`src/rtl/dvp_line_arbiter_pkg.sv`:
```
// Shared types and widths for the two-channel DVP line arbiter.
// No logic here, so there is no latency and no backpressure.
package dvp_line_arbiter_pkg;

    localparam int NUM_CH = 2;
    localparam int PIX_W  = 8;
    localparam int RD_W   = 10;
    localparam int CNT_W  = 10;

    typedef enum logic [1:0] {
        ST_IDLE,
        ST_READ,
        ST_DRAIN,
        ST_GAP
    } state_t;

    // Pick a channel from the ready mask. Used only when at least one bit is set.
    function automatic logic pick_ch(input logic [NUM_CH-1:0] rdy, input logic rr_ptr);
        if (&rdy) begin
            return rr_ptr;
        end
        return rdy[1];
    endfunction

endpackage

```
`src/rtl/dvp_line_arbiter_if.sv`:
```
// Channel FIFO read side, merged pixel stream and frame status of the line arbiter.
// Wires only: no latency and no backpressure.
interface dvp_line_arbiter_if;
    import dvp_line_arbiter_pkg::*;

    logic                enable;
    logic [NUM_CH-1:0]   line_ready;
    logic [NUM_CH-1:0]   frame_start;
    logic [RD_W-1:0]     rd_data0;
    logic [RD_W-1:0]     rd_data1;
    logic [NUM_CH-1:0]   rd_en;
    logic [PIX_W-1:0]    out_data;
    logic                out_valid;
    logic                out_ch;
    logic                out_sol;
    logic                out_eol;
    logic [CNT_W-1:0]    line_cnt0;
    logic [CNT_W-1:0]    line_cnt1;
    logic                pair_done;
    logic [NUM_CH-1:0]   err_short;

    modport master (
        input  enable, line_ready, frame_start, rd_data0, rd_data1,
        output rd_en, out_data, out_valid, out_ch, out_sol, out_eol,
               line_cnt0, line_cnt1, pair_done, err_short
    );

    modport slave (
        output enable, line_ready, frame_start, rd_data0, rd_data1,
        input  rd_en, out_data, out_valid, out_ch, out_sol, out_eol,
               line_cnt0, line_cnt1, pair_done, err_short
    );

endinterface

```
`src/rtl/dvp_frame_tracker.sv`:
```
// Per-channel line counter (saturating) with sticky short-frame flag.
// Count updates one cycle after the end-of-line pulse; never stalls.
module dvp_frame_tracker
    import dvp_line_arbiter_pkg::*;
#(
    parameter int LINES_PER_FRAME = 720
) (
    input  logic             clk_sys,
    input  logic             reset,
    input  logic             eol,
    input  logic             frame_start,
    output logic [CNT_W-1:0] line_cnt,
    output logic             err_short,
    output logic             full
);

    localparam logic [CNT_W-1:0] LPF = CNT_W'(LINES_PER_FRAME);

    logic [CNT_W-1:0] line_cnt_q, line_cnt_d, cnt_with_eol;
    logic             err_short_q, err_short_d;

    always_comb begin
        cnt_with_eol = line_cnt_q;
        if (eol && (line_cnt_q != LPF)) begin
            cnt_with_eol = line_cnt_q + 1'b1;
        end
        // A line ending in the frame_start cycle still belongs to the old frame.
        line_cnt_d  = frame_start ? '0 : cnt_with_eol;
        err_short_d = err_short_q |
                      (frame_start && (cnt_with_eol != '0) && (cnt_with_eol != LPF));
    end

    always_ff @(posedge clk_sys or posedge reset) begin
        if (reset) begin
            line_cnt_q  <= '0;
            err_short_q <= 1'b0;
        end else begin
            line_cnt_q  <= line_cnt_d;
            err_short_q <= err_short_d;
        end
    end

    assign line_cnt  = line_cnt_q;
    assign err_short = err_short_q;
    assign full      = (line_cnt_q == LPF);

endmodule

```
`src/rtl/dvp_line_arbiter.sv`:
```
// Round-robin line arbiter merging two DVP channel FIFOs into one pixel stream.
// rd_en -> out_valid is one cycle; grants wait for line_ready and enable, a granted line never stalls.
module dvp_line_arbiter
    import dvp_line_arbiter_pkg::*;
#(
    parameter int LINE_LEN        = 1280,
    parameter int LINES_PER_FRAME = 720,
    parameter int GAP_CYC         = 2
) (
    input  logic               clk_sys,
    input  logic               reset,
    dvp_line_arbiter_if.master bus
);

    localparam int PCNT_W = (LINE_LEN > 1) ? $clog2(LINE_LEN) : 1;
    localparam int GCNT_W = (GAP_CYC > 1) ? $clog2(GAP_CYC) : 1;
    localparam logic [PCNT_W-1:0] LAST_PIX = PCNT_W'(LINE_LEN - 1);
    localparam logic [GCNT_W-1:0] LAST_GAP = GCNT_W'((GAP_CYC > 0) ? GAP_CYC - 1 : 0);

    state_t              state_q, state_d;
    logic                cur_ch_q, cur_ch_d;
    logic                rr_ptr_q, rr_ptr_d;
    logic [NUM_CH-1:0]   rd_en_q, rd_en_d;
    logic [PCNT_W-1:0]   pix_q, pix_d;
    logic [GCNT_W-1:0]   gap_q, gap_d;
    logic                out_valid_q, out_valid_d;
    logic                out_sol_q, out_sol_d;
    logic                out_eol_q, out_eol_d;
    logic                pair_done_q, pair_done_d;
    logic                pair_armed_q, pair_armed_d;
    logic [NUM_CH-1:0]   pair_clr_q, pair_clr_d;
    logic                arb_slot, grant_ch;
    logic [NUM_CH-1:0]   eol_ch, full, err_short;
    logic [CNT_W-1:0]    line_cnt0, line_cnt1;
    logic [3:0]          flags_unused;

    always_comb begin
        state_d     = state_q;
        cur_ch_d    = cur_ch_q;
        rr_ptr_d    = rr_ptr_q;
        rd_en_d     = rd_en_q;
        pix_d       = pix_q;
        gap_d       = gap_q;
        arb_slot    = 1'b0;
        grant_ch    = pick_ch(bus.line_ready, rr_ptr_q);
        out_valid_d = |rd_en_q;
        out_sol_d   = (|rd_en_q) && (pix_q == '0);
        out_eol_d   = (|rd_en_q) && (pix_q == LAST_PIX);

        case (state_q)
            ST_IDLE:  arb_slot = 1'b1;
            ST_READ: begin
                if (pix_q == LAST_PIX) begin
                    state_d = ST_DRAIN;
                    rd_en_d = '0;
                end else begin
                    pix_d = pix_q + 1'b1;
                end
            end
            ST_DRAIN: begin
                if (GAP_CYC == 0) begin
                    state_d  = ST_IDLE;
                    arb_slot = 1'b1;
                end else begin
                    state_d = ST_GAP;
                    gap_d   = '0;
                end
            end
            ST_GAP: begin
                // The final gap cycle doubles as the arbitration cycle.
                if (gap_q == LAST_GAP) begin
                    state_d  = ST_IDLE;
                    arb_slot = 1'b1;
                end else begin
                    gap_d = gap_q + 1'b1;
                end
            end
            default:  state_d = ST_IDLE;
        endcase

        if (arb_slot && bus.enable && (|bus.line_ready)) begin
            state_d  = ST_READ;
            cur_ch_d = grant_ch;
            rr_ptr_d = ~grant_ch;
            rd_en_d  = grant_ch ? 2'b10 : 2'b01;
            pix_d    = '0;
        end
    end

    // Pair completion fires once, then waits until both counters have been seen at zero.
    always_comb begin
        pair_done_d  = pair_armed_q && (&full);
        pair_armed_d = pair_armed_q;
        pair_clr_d   = pair_clr_q;
        if (pair_done_d) begin
            pair_armed_d = 1'b0;
            pair_clr_d   = '0;
        end else if (!pair_armed_q) begin
            pair_clr_d = pair_clr_q | {line_cnt1 == '0, line_cnt0 == '0};
            if (&pair_clr_d) begin
                pair_armed_d = 1'b1;
                pair_clr_d   = '0;
            end
        end
    end

    always_ff @(posedge clk_sys or posedge reset) begin
        if (reset) begin
            state_q      <= ST_IDLE;
            cur_ch_q     <= 1'b0;
            rr_ptr_q     <= 1'b0;
            rd_en_q      <= '0;
            pix_q        <= '0;
            gap_q        <= '0;
            out_valid_q  <= 1'b0;
            out_sol_q    <= 1'b0;
            out_eol_q    <= 1'b0;
            pair_done_q  <= 1'b0;
            pair_armed_q <= 1'b1;
            pair_clr_q   <= '0;
        end else begin
            state_q      <= state_d;
            cur_ch_q     <= cur_ch_d;
            rr_ptr_q     <= rr_ptr_d;
            rd_en_q      <= rd_en_d;
            pix_q        <= pix_d;
            gap_q        <= gap_d;
            out_valid_q  <= out_valid_d;
            out_sol_q    <= out_sol_d;
            out_eol_q    <= out_eol_d;
            pair_done_q  <= pair_done_d;
            pair_armed_q <= pair_armed_d;
            pair_clr_q   <= pair_clr_d;
        end
    end

    assign eol_ch = {out_eol_q & cur_ch_q, out_eol_q & ~cur_ch_q};

    dvp_frame_tracker #(.LINES_PER_FRAME(LINES_PER_FRAME)) u_trk0 (
        .clk_sys    (clk_sys),
        .reset      (reset),
        .eol        (eol_ch[0]),
        .frame_start(bus.frame_start[0]),
        .line_cnt   (line_cnt0),
        .err_short  (err_short[0]),
        .full       (full[0])
    );

    dvp_frame_tracker #(.LINES_PER_FRAME(LINES_PER_FRAME)) u_trk1 (
        .clk_sys    (clk_sys),
        .reset      (reset),
        .eol        (eol_ch[1]),
        .frame_start(bus.frame_start[1]),
        .line_cnt   (line_cnt1),
        .err_short  (err_short[1]),
        .full       (full[1])
    );

    assign flags_unused  = {bus.rd_data1[9:8], bus.rd_data0[9:8]};
    assign bus.rd_en     = rd_en_q;
    assign bus.out_data  = out_valid_q ? (cur_ch_q ? bus.rd_data1[PIX_W-1:0]
                                                   : bus.rd_data0[PIX_W-1:0]) : '0;
    assign bus.out_valid = out_valid_q;
    assign bus.out_ch    = cur_ch_q;
    assign bus.out_sol   = out_sol_q;
    assign bus.out_eol   = out_eol_q;
    assign bus.line_cnt0 = line_cnt0;
    assign bus.line_cnt1 = line_cnt1;
    assign bus.pair_done = pair_done_q;
    assign bus.err_short = err_short;

endmodule

```
`src/flat_wrapper.sv`:
```
// flat-port wrapper written by rule: the top's interface ports become plain ports
module dvp_line_arbiter_flat import dvp_line_arbiter_pkg::*;
#(
    parameter int LINE_LEN        = 1280,
    parameter int LINES_PER_FRAME = 720,
    parameter int GAP_CYC         = 2
)
  (clk_sys, reset, bus_enable, bus_line_ready, bus_frame_start, bus_rd_data0, bus_rd_data1, bus_rd_en, bus_out_data, bus_out_valid, bus_out_ch, bus_out_sol, bus_out_eol, bus_line_cnt0, bus_line_cnt1, bus_pair_done, bus_err_short);
  dvp_line_arbiter_if bus_i ();
  input  logic clk_sys;
  input  logic reset;
  input wire logic [$bits(bus_i.enable)-1:0] bus_enable;
  input wire logic [$bits(bus_i.line_ready)-1:0] bus_line_ready;
  input wire logic [$bits(bus_i.frame_start)-1:0] bus_frame_start;
  input wire logic [$bits(bus_i.rd_data0)-1:0] bus_rd_data0;
  input wire logic [$bits(bus_i.rd_data1)-1:0] bus_rd_data1;
  output wire logic [$bits(bus_i.rd_en)-1:0] bus_rd_en;
  output wire logic [$bits(bus_i.out_data)-1:0] bus_out_data;
  output wire logic [$bits(bus_i.out_valid)-1:0] bus_out_valid;
  output wire logic [$bits(bus_i.out_ch)-1:0] bus_out_ch;
  output wire logic [$bits(bus_i.out_sol)-1:0] bus_out_sol;
  output wire logic [$bits(bus_i.out_eol)-1:0] bus_out_eol;
  output wire logic [$bits(bus_i.line_cnt0)-1:0] bus_line_cnt0;
  output wire logic [$bits(bus_i.line_cnt1)-1:0] bus_line_cnt1;
  output wire logic [$bits(bus_i.pair_done)-1:0] bus_pair_done;
  output wire logic [$bits(bus_i.err_short)-1:0] bus_err_short;
  assign bus_i.enable = bus_enable;
  assign bus_i.line_ready = bus_line_ready;
  assign bus_i.frame_start = bus_frame_start;
  assign bus_i.rd_data0 = bus_rd_data0;
  assign bus_i.rd_data1 = bus_rd_data1;
  assign bus_rd_en = bus_i.rd_en;
  assign bus_out_data = bus_i.out_data;
  assign bus_out_valid = bus_i.out_valid;
  assign bus_out_ch = bus_i.out_ch;
  assign bus_out_sol = bus_i.out_sol;
  assign bus_out_eol = bus_i.out_eol;
  assign bus_line_cnt0 = bus_i.line_cnt0;
  assign bus_line_cnt1 = bus_i.line_cnt1;
  assign bus_pair_done = bus_i.pair_done;
  assign bus_err_short = bus_i.err_short;
  dvp_line_arbiter #(.LINE_LEN(LINE_LEN), .LINES_PER_FRAME(LINES_PER_FRAME), .GAP_CYC(GAP_CYC)) u_core (.clk_sys(clk_sys), .reset(reset), .bus(bus_i));
endmodule
```
`config.mk`:
```
export PLATFORM = ihp-sg13g2
export DESIGN_NAME = dvp_line_arbiter_flat
export DESIGN_NICKNAME = d
export VERILOG_FILES = /design/src/rtl/dvp_line_arbiter_pkg.sv /design/src/rtl/dvp_line_arbiter_if.sv /design/src/rtl/dvp_frame_tracker.sv /design/src/rtl/dvp_line_arbiter.sv /design/src/flat_wrapper.sv
export SDC_FILE = /design/constraint.sdc
export NUM_CORES = 1
export LEC_CHECK = 0
export BUFFER_PORTS_ARGS = -buffer_cell sg13g2_buf_2
export CAP_MARGIN = 15
export CORE_MARGIN = 22
export CORE_UTILIZATION = 25
export DETAILED_ROUTE_END_ITERATION = 8
export GPL_TIMING_DRIVEN = 0
export HOLD_SLACK_MARGIN = 0.12
export SYNTH_ARGS = -nofsm -noshare
export SYNTH_HDL_FRONTEND = slang
export SYNTH_SLANG_ARGS = --single-unit
export TNS_END_PERCENT = 1
```
`constraint.sdc`:
```
create_clock -name clk_sys -period 2.9 [get_ports clk_sys]
set_clock_uncertainty 0.15 [all_clocks]
set_input_delay 0.29 -clock clk_sys [delete_from_list [all_inputs] [get_ports clk_sys]]
set_output_delay 0.29 -clock clk_sys [all_outputs]
set_load 0.03 [all_outputs]
```
==> results of run 1 <==
## synth_stat cells
| cell type | count |
|---|---|
| a21oi_1 | 8 |
| nor4_2 | 2 |
| nor4_1 | 7 |
| nor3_1 | 11 |
| buf_1 | 6 |
| or3_1 | 2 |
| o21ai_1 | 10 |
| nand2_1 | 15 |
| nor2b_2 | 1 |
| mux2_1 | 13 |
| xnor2_1 | 12 |
| buf_8 | 1 |
| nand2b_1 | 5 |
| and3_1 | 7 |
| buf_2 | 4 |
| xor2_1 | 16 |
| nand4_1 | 14 |
| a21o_1 | 7 |
| nor3_2 | 1 |
| inv_1 | 11 |
| nand3_1 | 9 |
| nand3b_1 | 3 |
| or4_1 | 2 |
| and2_1 | 12 |
| nor2_1 | 38 |
| and4_1 | 3 |
| or2_1 | 5 |
| a221oi_1 | 1 |
| nor2b_1 | 6 |
| dfrbpq_1 | 47 |
| a22oi_1 | 2 |
## worst max path at each step
stage | startpoint | end | slack (ns) | cells after the start
6_report | u_core.bus.out_ch | bus_out_data[6] | 1.21 | 5
5_1_grt | u_core.bus.out_ch | bus_out_data[6] | 1.10 | 5
4_1_cts | u_core.bus.out_ch | bus_out_data[6] | 1.19 | 5
3_5_place_dp | u_core.bus.out_ch | bus_out_data[6] | 1.45 | 5
3_3_place_gp | reset | u_core.u_trk0.line_cnt[9] | 1.04 | 2
2_1_floorplan | reset | u_core.bus.out_ch | 1.43 | 1
## cell type report
type	count	area, um^2
fill	1280	13100
sequential	47	2300
multi-input combinational	212	2280
timing repair buffer	75	668
clock buffer	9	131
buffer	11	103
inverter	11	59.9
clock inverter	1	5.44
## per-stage QoR
stage	power, uW	setup WS (ns)	utilization (%)	instance area, um^2
4_1_cts	1160	1.19	29.7	5550
5_1_grt	1190	1.10	29.7	5550
2_1_floorplan	892	1.43	-	4740
6_report	1150	1.21	29.7	5550
3_5_place_dp	909	1.45	28.8	5380
3_3_place_gp	906	1.04	28.2	5270
## metal layers
metal	track usage (%)	wire length [um]
Metal5	0	0
Metal4	0	121
Metal3	5.55	3500
Metal2	10.9	5670
## flip-flops by register name, indices dropped and copies added (netlist names), 2 cells and up
signal                  cells
u_core.pix_q               11
u_core.pair_clr_q           2
u_core.u_trk0.line_cnt     10
u_core.bus.rd_en            2
u_core.u_trk1.line_cnt     10
u_core.state_q              2
## power breakdown
| part | total, uW | internal, uW | switching, uW |
|---|---|---|---|
| registers | 867 | 867 | 0.0000000759 |
| logic | 31.2 | 14.2 | 17.0 |
| clock network | 255 | 115 | 139 |
| total | 1150 | 997 | 156 |
## cell families after synthesis
family,count (synthesis),share of synthesized area (%)
compound gates,28,6.08
xor+xnor,28,8.57
buf+inv,22,3.44
flops,47,48.5
mux,13,4.97
simple gates,143,28.4
## worst max-delay path, stage by stage, from the launching register on
cell	delay, ns
dfrbpq_1	0.25
buf_1	0.14
buf_1	0.23
mux2_1	0.22
and2_1	0.08
buf_2	0.11
==> results.toml, run 1 <==
[finish]
final_cells = 366
final_cell_mix = "buf_2 (62), dfrbpq_1 (47), nor2_1 (38)"
syn_to_final_growth_pct = 16.9
drive_above_1_share_pct = 20.8
n_antenna_cell = 0
layout_commonest_cell = "buf_2"
nNetsFinal = 394

[worst_setup_path]
r2r_cells = 5
critical_path.max_fanout = 8
start_kind = "flip-flop"
worstPathArrival_ns = 1.25
reg2reg_to = "u_core.u_trk1.err_short"
ff2ff_setup_slack_ns = 1.48
critical_path_class = "reg2out"
r2r_start = "u_core.bus.out_eol"
cp-end-kind = "output pin"
cp.required_ns = 2.46

[detailed_routing]
wl_per_cell_um = 25.4
vias = 2184
antenna_left = 0
first_iter_violations = 123
remaining_drc_errors = 0
drtPass1Iterations = 4
wl_mm = 9.28
avgViaCountPerCell = 5.97

[global_routing]
antenna_found_initial = 0
grt.total_usage_pct = 3.94
grt-ovfl-total = 0
grt_pass1_wl_mm = 14.8
grt_pass1_vias = 2266
grt_max_degree = 9

[power]
pwr_density_cell_mw_per_mm2 = 208
peakVddDrop_v = 0.00196
p_leak_uw = 0.837

[worst_hold_path]
min_path_type = "in2reg"
min_from = "bus_enable"
holdPathEnd = "u_core.state_q[0]"
whs_path_depth = 3

[sta]
finalHoldViolations = 0
holdWs_ns = 0.133
fanout_violations = 0
slew_viol_final = 0
rsz0062_at_grt = "false"
finalSetupViolCount = 0
worst_pin_slew_ns = 0.254
finalCritPeriodShare_pct = 58.3
max-slew-margin-rel_pct = 89.9
final.setup.tns_ns = 0
period_minus_slack_ns = 1.69
fmax_mhz = 591

[placed_design]
dp_hpwl_mm = 7.46
io_buffers = 58
dp_cells = 354
gp_congestion = 0.493

[synth]
ys_warn_count = 1
synthCells = 281
yosysSeqAreaShare_pct = 48.5
yosys.area.top_type = "dfrbpq_1"
synth.area.top_cells = "dfrbpq_1 (49%), nor2_1 (5.8%), mux2_1 (5.0%)"
syn_area_mm2 = 0.00474
yosysTopAreaCellShare_pct = 48.5
syn-num-nets = 308
synth-seq-cells = 47
synth_area_per_cell_um2 = 16.9
synth_cell_types = 31

[cts]
ctsResizeCount = 0
clock-sinks = 47
clock_path_buffers = 2
cts_setup_buffers = 0
cts_buffers = 9
clock_latency_ns = 0.23
htreeDepth = 3
tritoncts = "done"
holdBufCountCts = 2
clkSlewWorstSetupHoldPaths_ns = 0.05
cts_root_buf = "buf_4"

[floorplan]
well_tap_count = 0
io_pins = 64
design.die.area_mm2 = 0.0330
num_rows = 36
start_util_pct = 25.4
chipWidth_um = 182
core-area_mm2 = 0.0187
die_h_um = 182

[outcome]
status = "completed"

[flow_run]
max_cap_violations = 0
Power figures use the tool's default switching activity.
==> run 2, diff against run 1 <==
clock period = 1.57 ns   (was 2.9 ns; I/O delays follow)
==> run 2 against run 1 <==
  * Worst setup slack lost 1.1 ns
  * Non-clock buffer count increased by 5
  * Cell area rose by 1.5%
  * Critical path depth stayed put
  * Wire length grew 0.82%
  * First-iteration DRC count increased by 3.3%
  * Final cell count rose by 1.4%
  * Global-route usage about the same
  * Hold slack got worse by 0.012 ns
==> results.toml, run 2 (synthesis results as in run 1) <==
[finish]
fin_area_mm2 = 0.00563
syn_to_final_growth_pct = 18.7
nNetsFinal = 399
largest_reg_flops = 11
drive_above_1_share_pct = 20.8
finalCoreUtilization_pct = 30.1
register_area_mm2 = 0.00230
multiInputGateArea_mm2 = 0.00228
fillCellCount = 1273
n_antenna_cell = 0
top_register = "u_core.pix_q"
final_cell_mix = "buf_2 (63), dfrbpq_1 (47), nor2_1 (38)"
layout_commonest_cell = "buf_2"

[sta]
rsz0062_at_grt = "false"
max-slew-margin-rel_pct = 89.9
fanout_violations = 0
period_minus_slack_ns = 1.47
fmax_mhz = 681
slew_viol_final = 0
finalCritPeriodShare_pct = 93.6
finalSetupViolCount = 0
worst_pin_slew_ns = 0.254
finalHoldViolations = 0

[detailed_routing]
wl_metal4_um = 168
remaining_drc_errors = 0
top_layer = "Metal4"
vias = 2204
wl_metal2_mm = 5.68
wl_metal3_mm = 3.51
wl_per_cell_um = 25.2
first_iter_violations = 127
drtPass1Iterations = 4
antenna_left = 0
avgViaCountPerCell = 5.94
wl_mm = 9.36

[placed_design]
dp_hpwl_mm = 7.46
place_area_mm2 = 0.00538
gp_congestion = 0.493
io_buffers = 58

[floorplan]
well_tap_count = 0
die_h_um = 182
io_pins = 64
design.die.area_mm2 = 0.0330
num_rows = 36
chipWidth_um = 182
core-area_mm2 = 0.0187
start_util_pct = 25.4

[worst_setup_path]
ff2ff_setup_slack_ns = 0.11
cp-end-kind = "output pin"
cp.required_ns = 1.26
start_kind = "flip-flop"
slowest_delay_ns = 0.25
critical_path_class = "reg2out"
critical_path.max_fanout = 8
worst_path_most_repeated_cell = "buf_2"
crit_chain = "buf_1 -> buf_2 -> mux2_1 -> and2_1 -> buf_2"
path_delay_family = "buffers and inverters"
worstPathArrival_ns = 1.16
slowest_stage = "dfrbpq_1"
crit_buf_inv = 3

[power]
pwr_density_cell_mw_per_mm2 = 379
total_power_uw = 2130
p_leak_uw = 0.834
peakVddDrop_v = 0.00362

[cts]
clkSlewWorstSetupHoldPaths_ns = 0.05
clock-sinks = 47
cts_setup_buffers = 0
cts_root_buf = "buf_4"
cts_buffers = 9
clock_latency_ns = 0.23
tritoncts = "done"
clock_path_buffers = 2
htreeDepth = 3

[global_routing]
grt_pass1_vias = 2295
grt_pass1_wl_mm = 14.9
grt-ovfl-total = 0
grt.total_usage_pct = 3.96
grt_max_degree = 9
antenna_found_initial = 0

[worst_hold_path]
min_path_type = "in2async"

[flow_run]
max_cap_violations = 0

[outcome]
status = "completed"
## run 2: cell types whose count changed in the layout (fill, tap and decap cells not counted)
cell           previous run  this run
dlygate4sd3_1             2         7
buf_1                    21        20
buf_2                    62        63
## run 2: worst paths after layout
kind	from	to	cells after the start
worst max register to register	u_core.state_q[1]	u_core.bus.rd_en[0]	6
max in group asynchronous	reset	u_core.u_trk0.line_cnt[1]	5
worst min-delay path	reset	u_core.u_trk1.line_cnt[8]	3
worst max-delay path	u_core.bus.out_ch	bus_out_data[6]	5
min in group clk_sys	u_core.pair_clr_q[0]	u_core.pair_clr_q[0]	2
worst min register to register	u_core.pair_clr_q[0]	u_core.pair_clr_q[0]	2
## run 2: worst register-to-register path, delay by kind of cell (launching register included)
kind,cells,stage delay (ns)
and+or+nand+nor,3,0.39
AOI/OAI and AO/OA,2,0.16
DFF,1,0.26
buffers and inverters,1,0.39
## run 2: through the flow
stage               std cells  worst slack (ns)  setup TNS, ns  hold WS, ns
finish                    371             0.101              0        0.121
global route              371           0.00129              0        0.137
CTS                       371            0.0751              0        0.135
detailed placement        354             0.166              0        0.129
global placement          339            -0.155          -6.80        0.130
floorplan                 281             0.216              0        0.111
## run 2: power by group
| group | switching, uW | internal [uW] |
|---|---|---|
| combinational | 32.2 | 30.3 |
| clock | 256 | 213 |
| sequential | 0.000000140 | 1600 |
| total | 289 | 1840 |
## run 2: final cells by class
cell class,count,share of cell area [%]
Buffer,11,1.84
Clock buffer,9,2.32
Clock inverter,1,0.0967
Inverter,11,1.06
Multi-Input combinational cell,212,40.4
Sequential cell,47,40.9
Timing Repair Buffer,80,13.3
## run 2: routing by layer
layer | GRT usage, % | up-vias
Metal5 | 0 | -
Metal4 | 0 | 0
Metal3 | 5.59 | 33
Metal2 | 10.9 | 983
Metal1 | - | 1188
## run 2: repair_timing
| item | CTS | global route |
|---|---|---|
| endpoints found under the setup margin | 2 | 0 |
| endpoints found under the hold margin | 10 | 0 |
| gates resized for setup | 1 | 0 |
| hold buffers | 7 | 0 |
==> run 3, diff against run 2 <==
==> constraint.sdc (replaced) <==
create_clock -name clk_sys -period 1.57 [get_ports clk_sys]
set_clock_uncertainty 0.15 [all_clocks]
set_input_delay 0.2355 -clock clk_sys [delete_from_list [all_inputs] [get_ports clk_sys]]
set_output_delay 0.2355 -clock clk_sys [all_outputs]
set_load 0.03 [all_outputs]
==> run 3 against run 2 <==
  * Global-route usage is essentially flat
  * Critical endpoint unchanged
  * Largest cell class unchanged
  * Register-to-register slack improved by 0.04 ns
  * Hold slack improved by 0.015 ns
==> results.toml, run 3 (synthesis results as in run 1) <==
[worst_setup_path]
crit_buf_inv = 3
reg2reg_to = "u_core.u_trk1.err_short"
critical_path_class = "reg2out"
critical_path.max_fanout = 8
slowest_stage = "dfrbpq_2"
cp-end-kind = "output pin"
path_delay_family = "buffers and inverters"
crit_chain = "buf_1 -> buf_4 -> mux2_1 -> and2_1 -> buf_2"
worstPathArrival_ns = 1.09
ff2ff_setup_slack_ns = 0.15
r2r_start = "u_core.bus.out_eol"
start_kind = "flip-flop"
r2r_cells = 5
cp.required_ns = 1.18
slowest_delay_ns = 0.22

[floorplan]
chipWidth_um = 182
die_h_um = 182
core-area_mm2 = 0.0187
io_pins = 64
design.die.area_mm2 = 0.0330
start_util_pct = 25.4
well_tap_count = 0
num_rows = 36

[finish]
final_cells = 368
fillCellCount = 1275
syn_to_final_growth_pct = 17.8
multiInputGateArea_mm2 = 0.00228
register_area_mm2 = 0.00230
n_antenna_cell = 0
finalCoreUtilization_pct = 29.9
largest_reg_flops = 11
top_register = "u_core.pix_q"
fin_area_mm2 = 0.00559
drive_above_1_share_pct = 21.2
nNetsFinal = 396
final_cell_mix = "buf_2 (62), dfrbpq_1 (46), nor2_1 (38)"
layout_commonest_cell = "buf_2"

[detailed_routing]
avgViaCountPerCell = 5.95
remaining_drc_errors = 0
first_iter_violations = 131
wl_per_cell_um = 25.2
drtPass1Iterations = 4
vias = 2189
wl_mm = 9.28
antenna_left = 0

[global_routing]
grt.total_usage_pct = 3.95
grt_pass1_wl_mm = 14.8
grt-ovfl-total = 0
antenna_found_initial = 0
grt_max_degree = 9
grt_pass1_vias = 2280

[flow_run]
max_cap_violations = 0

[cts]
clkSlewWorstSetupHoldPaths_ns = 0.05
cts_root_buf = "buf_4"
cts_buffers = 9
clock-sinks = 47
tritoncts = "done"
clock_path_buffers = 2
htreeDepth = 3
cts_setup_buffers = 0
clock_latency_ns = 0.23

[power]
p_switching_uw = 288
power_frac_clock_pct = 22.0
intPower_uw = 1840
p_seq_share_pct = 75.1
peakVddDrop_v = 0.00362
pwr_density_cell_mw_per_mm2 = 382
power.share.combinational_pct = 2.8
p_leak_uw = 0.836
p_sw_share_pct = 13.5

[sta]
holdWs_ns = 0.136
finalHoldViolations = 0
rsz0062_at_grt = "false"
max-slew-margin-rel_pct = 89.9
finalSetupViolCount = 0
finalCritPeriodShare_pct = 93.8
worst_pin_slew_ns = 0.254
fmax_mhz = 679
fanout_violations = 0
final.setup.tns_ns = 0
slew_viol_final = 0
period_minus_slack_ns = 1.47

[worst_hold_path]
min_path_type = "reg2reg"
min_from = "u_core.pair_clr_q[0]"
whs_path_depth = 2
holdPathEnd = "u_core.pair_clr_q[0]"

[placed_design]
io_buffers = 58
dp_cells = 354
gp_congestion = 0.493
place_area_mm2 = 0.00538
dp_hpwl_mm = 7.46

[outcome]
status = "completed"
==> run 3: cell count changes in the layout (fill, tap and decap cells not counted), sizes merged <==
cell and change:
dlygate4sd3 -3
==> run 3: worst register-to-register path, stage delays in order, from the launching register on <==
cell and delay (ns):
dfrbpq_1 0.24, nand4_1 0.27, nor3_2 0.25, mux2_1 0.21, o21ai_1 0.09, nand3b_1 0.09
==> run 3: routing by layer <==
layer	global-route usage [%]	up-vias	wire, um
Metal1	-	1182	-
Metal2	10.9	979	5640
Metal3	5.57	28	3490
Metal4	0	0	155
Metal5	0	-	0
==> run 3: worst max path at each step <==
stage / endpoint / cells after the start / startpoint
after floorplan: u_core.bus.out_ch / 1 / reset
after global placement: u_core.u_trk0.line_cnt[9] / 2 / reset
final: bus_out_data[6] / 5 / u_core.bus.out_ch
after detailed placement: u_core.u_trk1.err_short / 5 / u_core.u_trk1.line_cnt[0]
after global routing: bus_out_data[6] / 5 / u_core.bus.out_ch
after CTS: bus_out_data[6] / 5 / u_core.bus.out_ch
==> run 3: what timing repair did <==
item,CTS,global route
endpoints found under the setup margin,7,7
gates cloned,0,0
hold endpoints to repair,10,0
pin swaps,0,0
gates resized for setup,2,1
hold buffers,4,0
==> run 3: cell type report <==
cell class                 count  area share, %
multi-input combinational    212           40.7
sequential                    47           41.2
clock inverter                 1         0.0974
clock buffer                   9           2.34
buffer                        11           1.85
timing repair buffer          77           12.7
inverter                      11           1.07
==> run 3: power by group through the flow <==
stage               registers [uW]  logic (uW)  clock network, uW
detailed placement            1620        56.0                  0
CTS                           1600        62.7                491
global placement              1630        47.4                  0
finish                        1600        60.7                470
global route                  1600        67.9                529
floorplan                     1620        23.5                  0
==> run 3: metrics by stage <==
step                worst slack [ns]  total power [uW]
floorplan                      0.156              1650
global placement              -0.233              1670
detailed placement             0.166              1680
CTS                           0.0270              2150
global route                 0.00936              2200
finish                        0.0968              2130
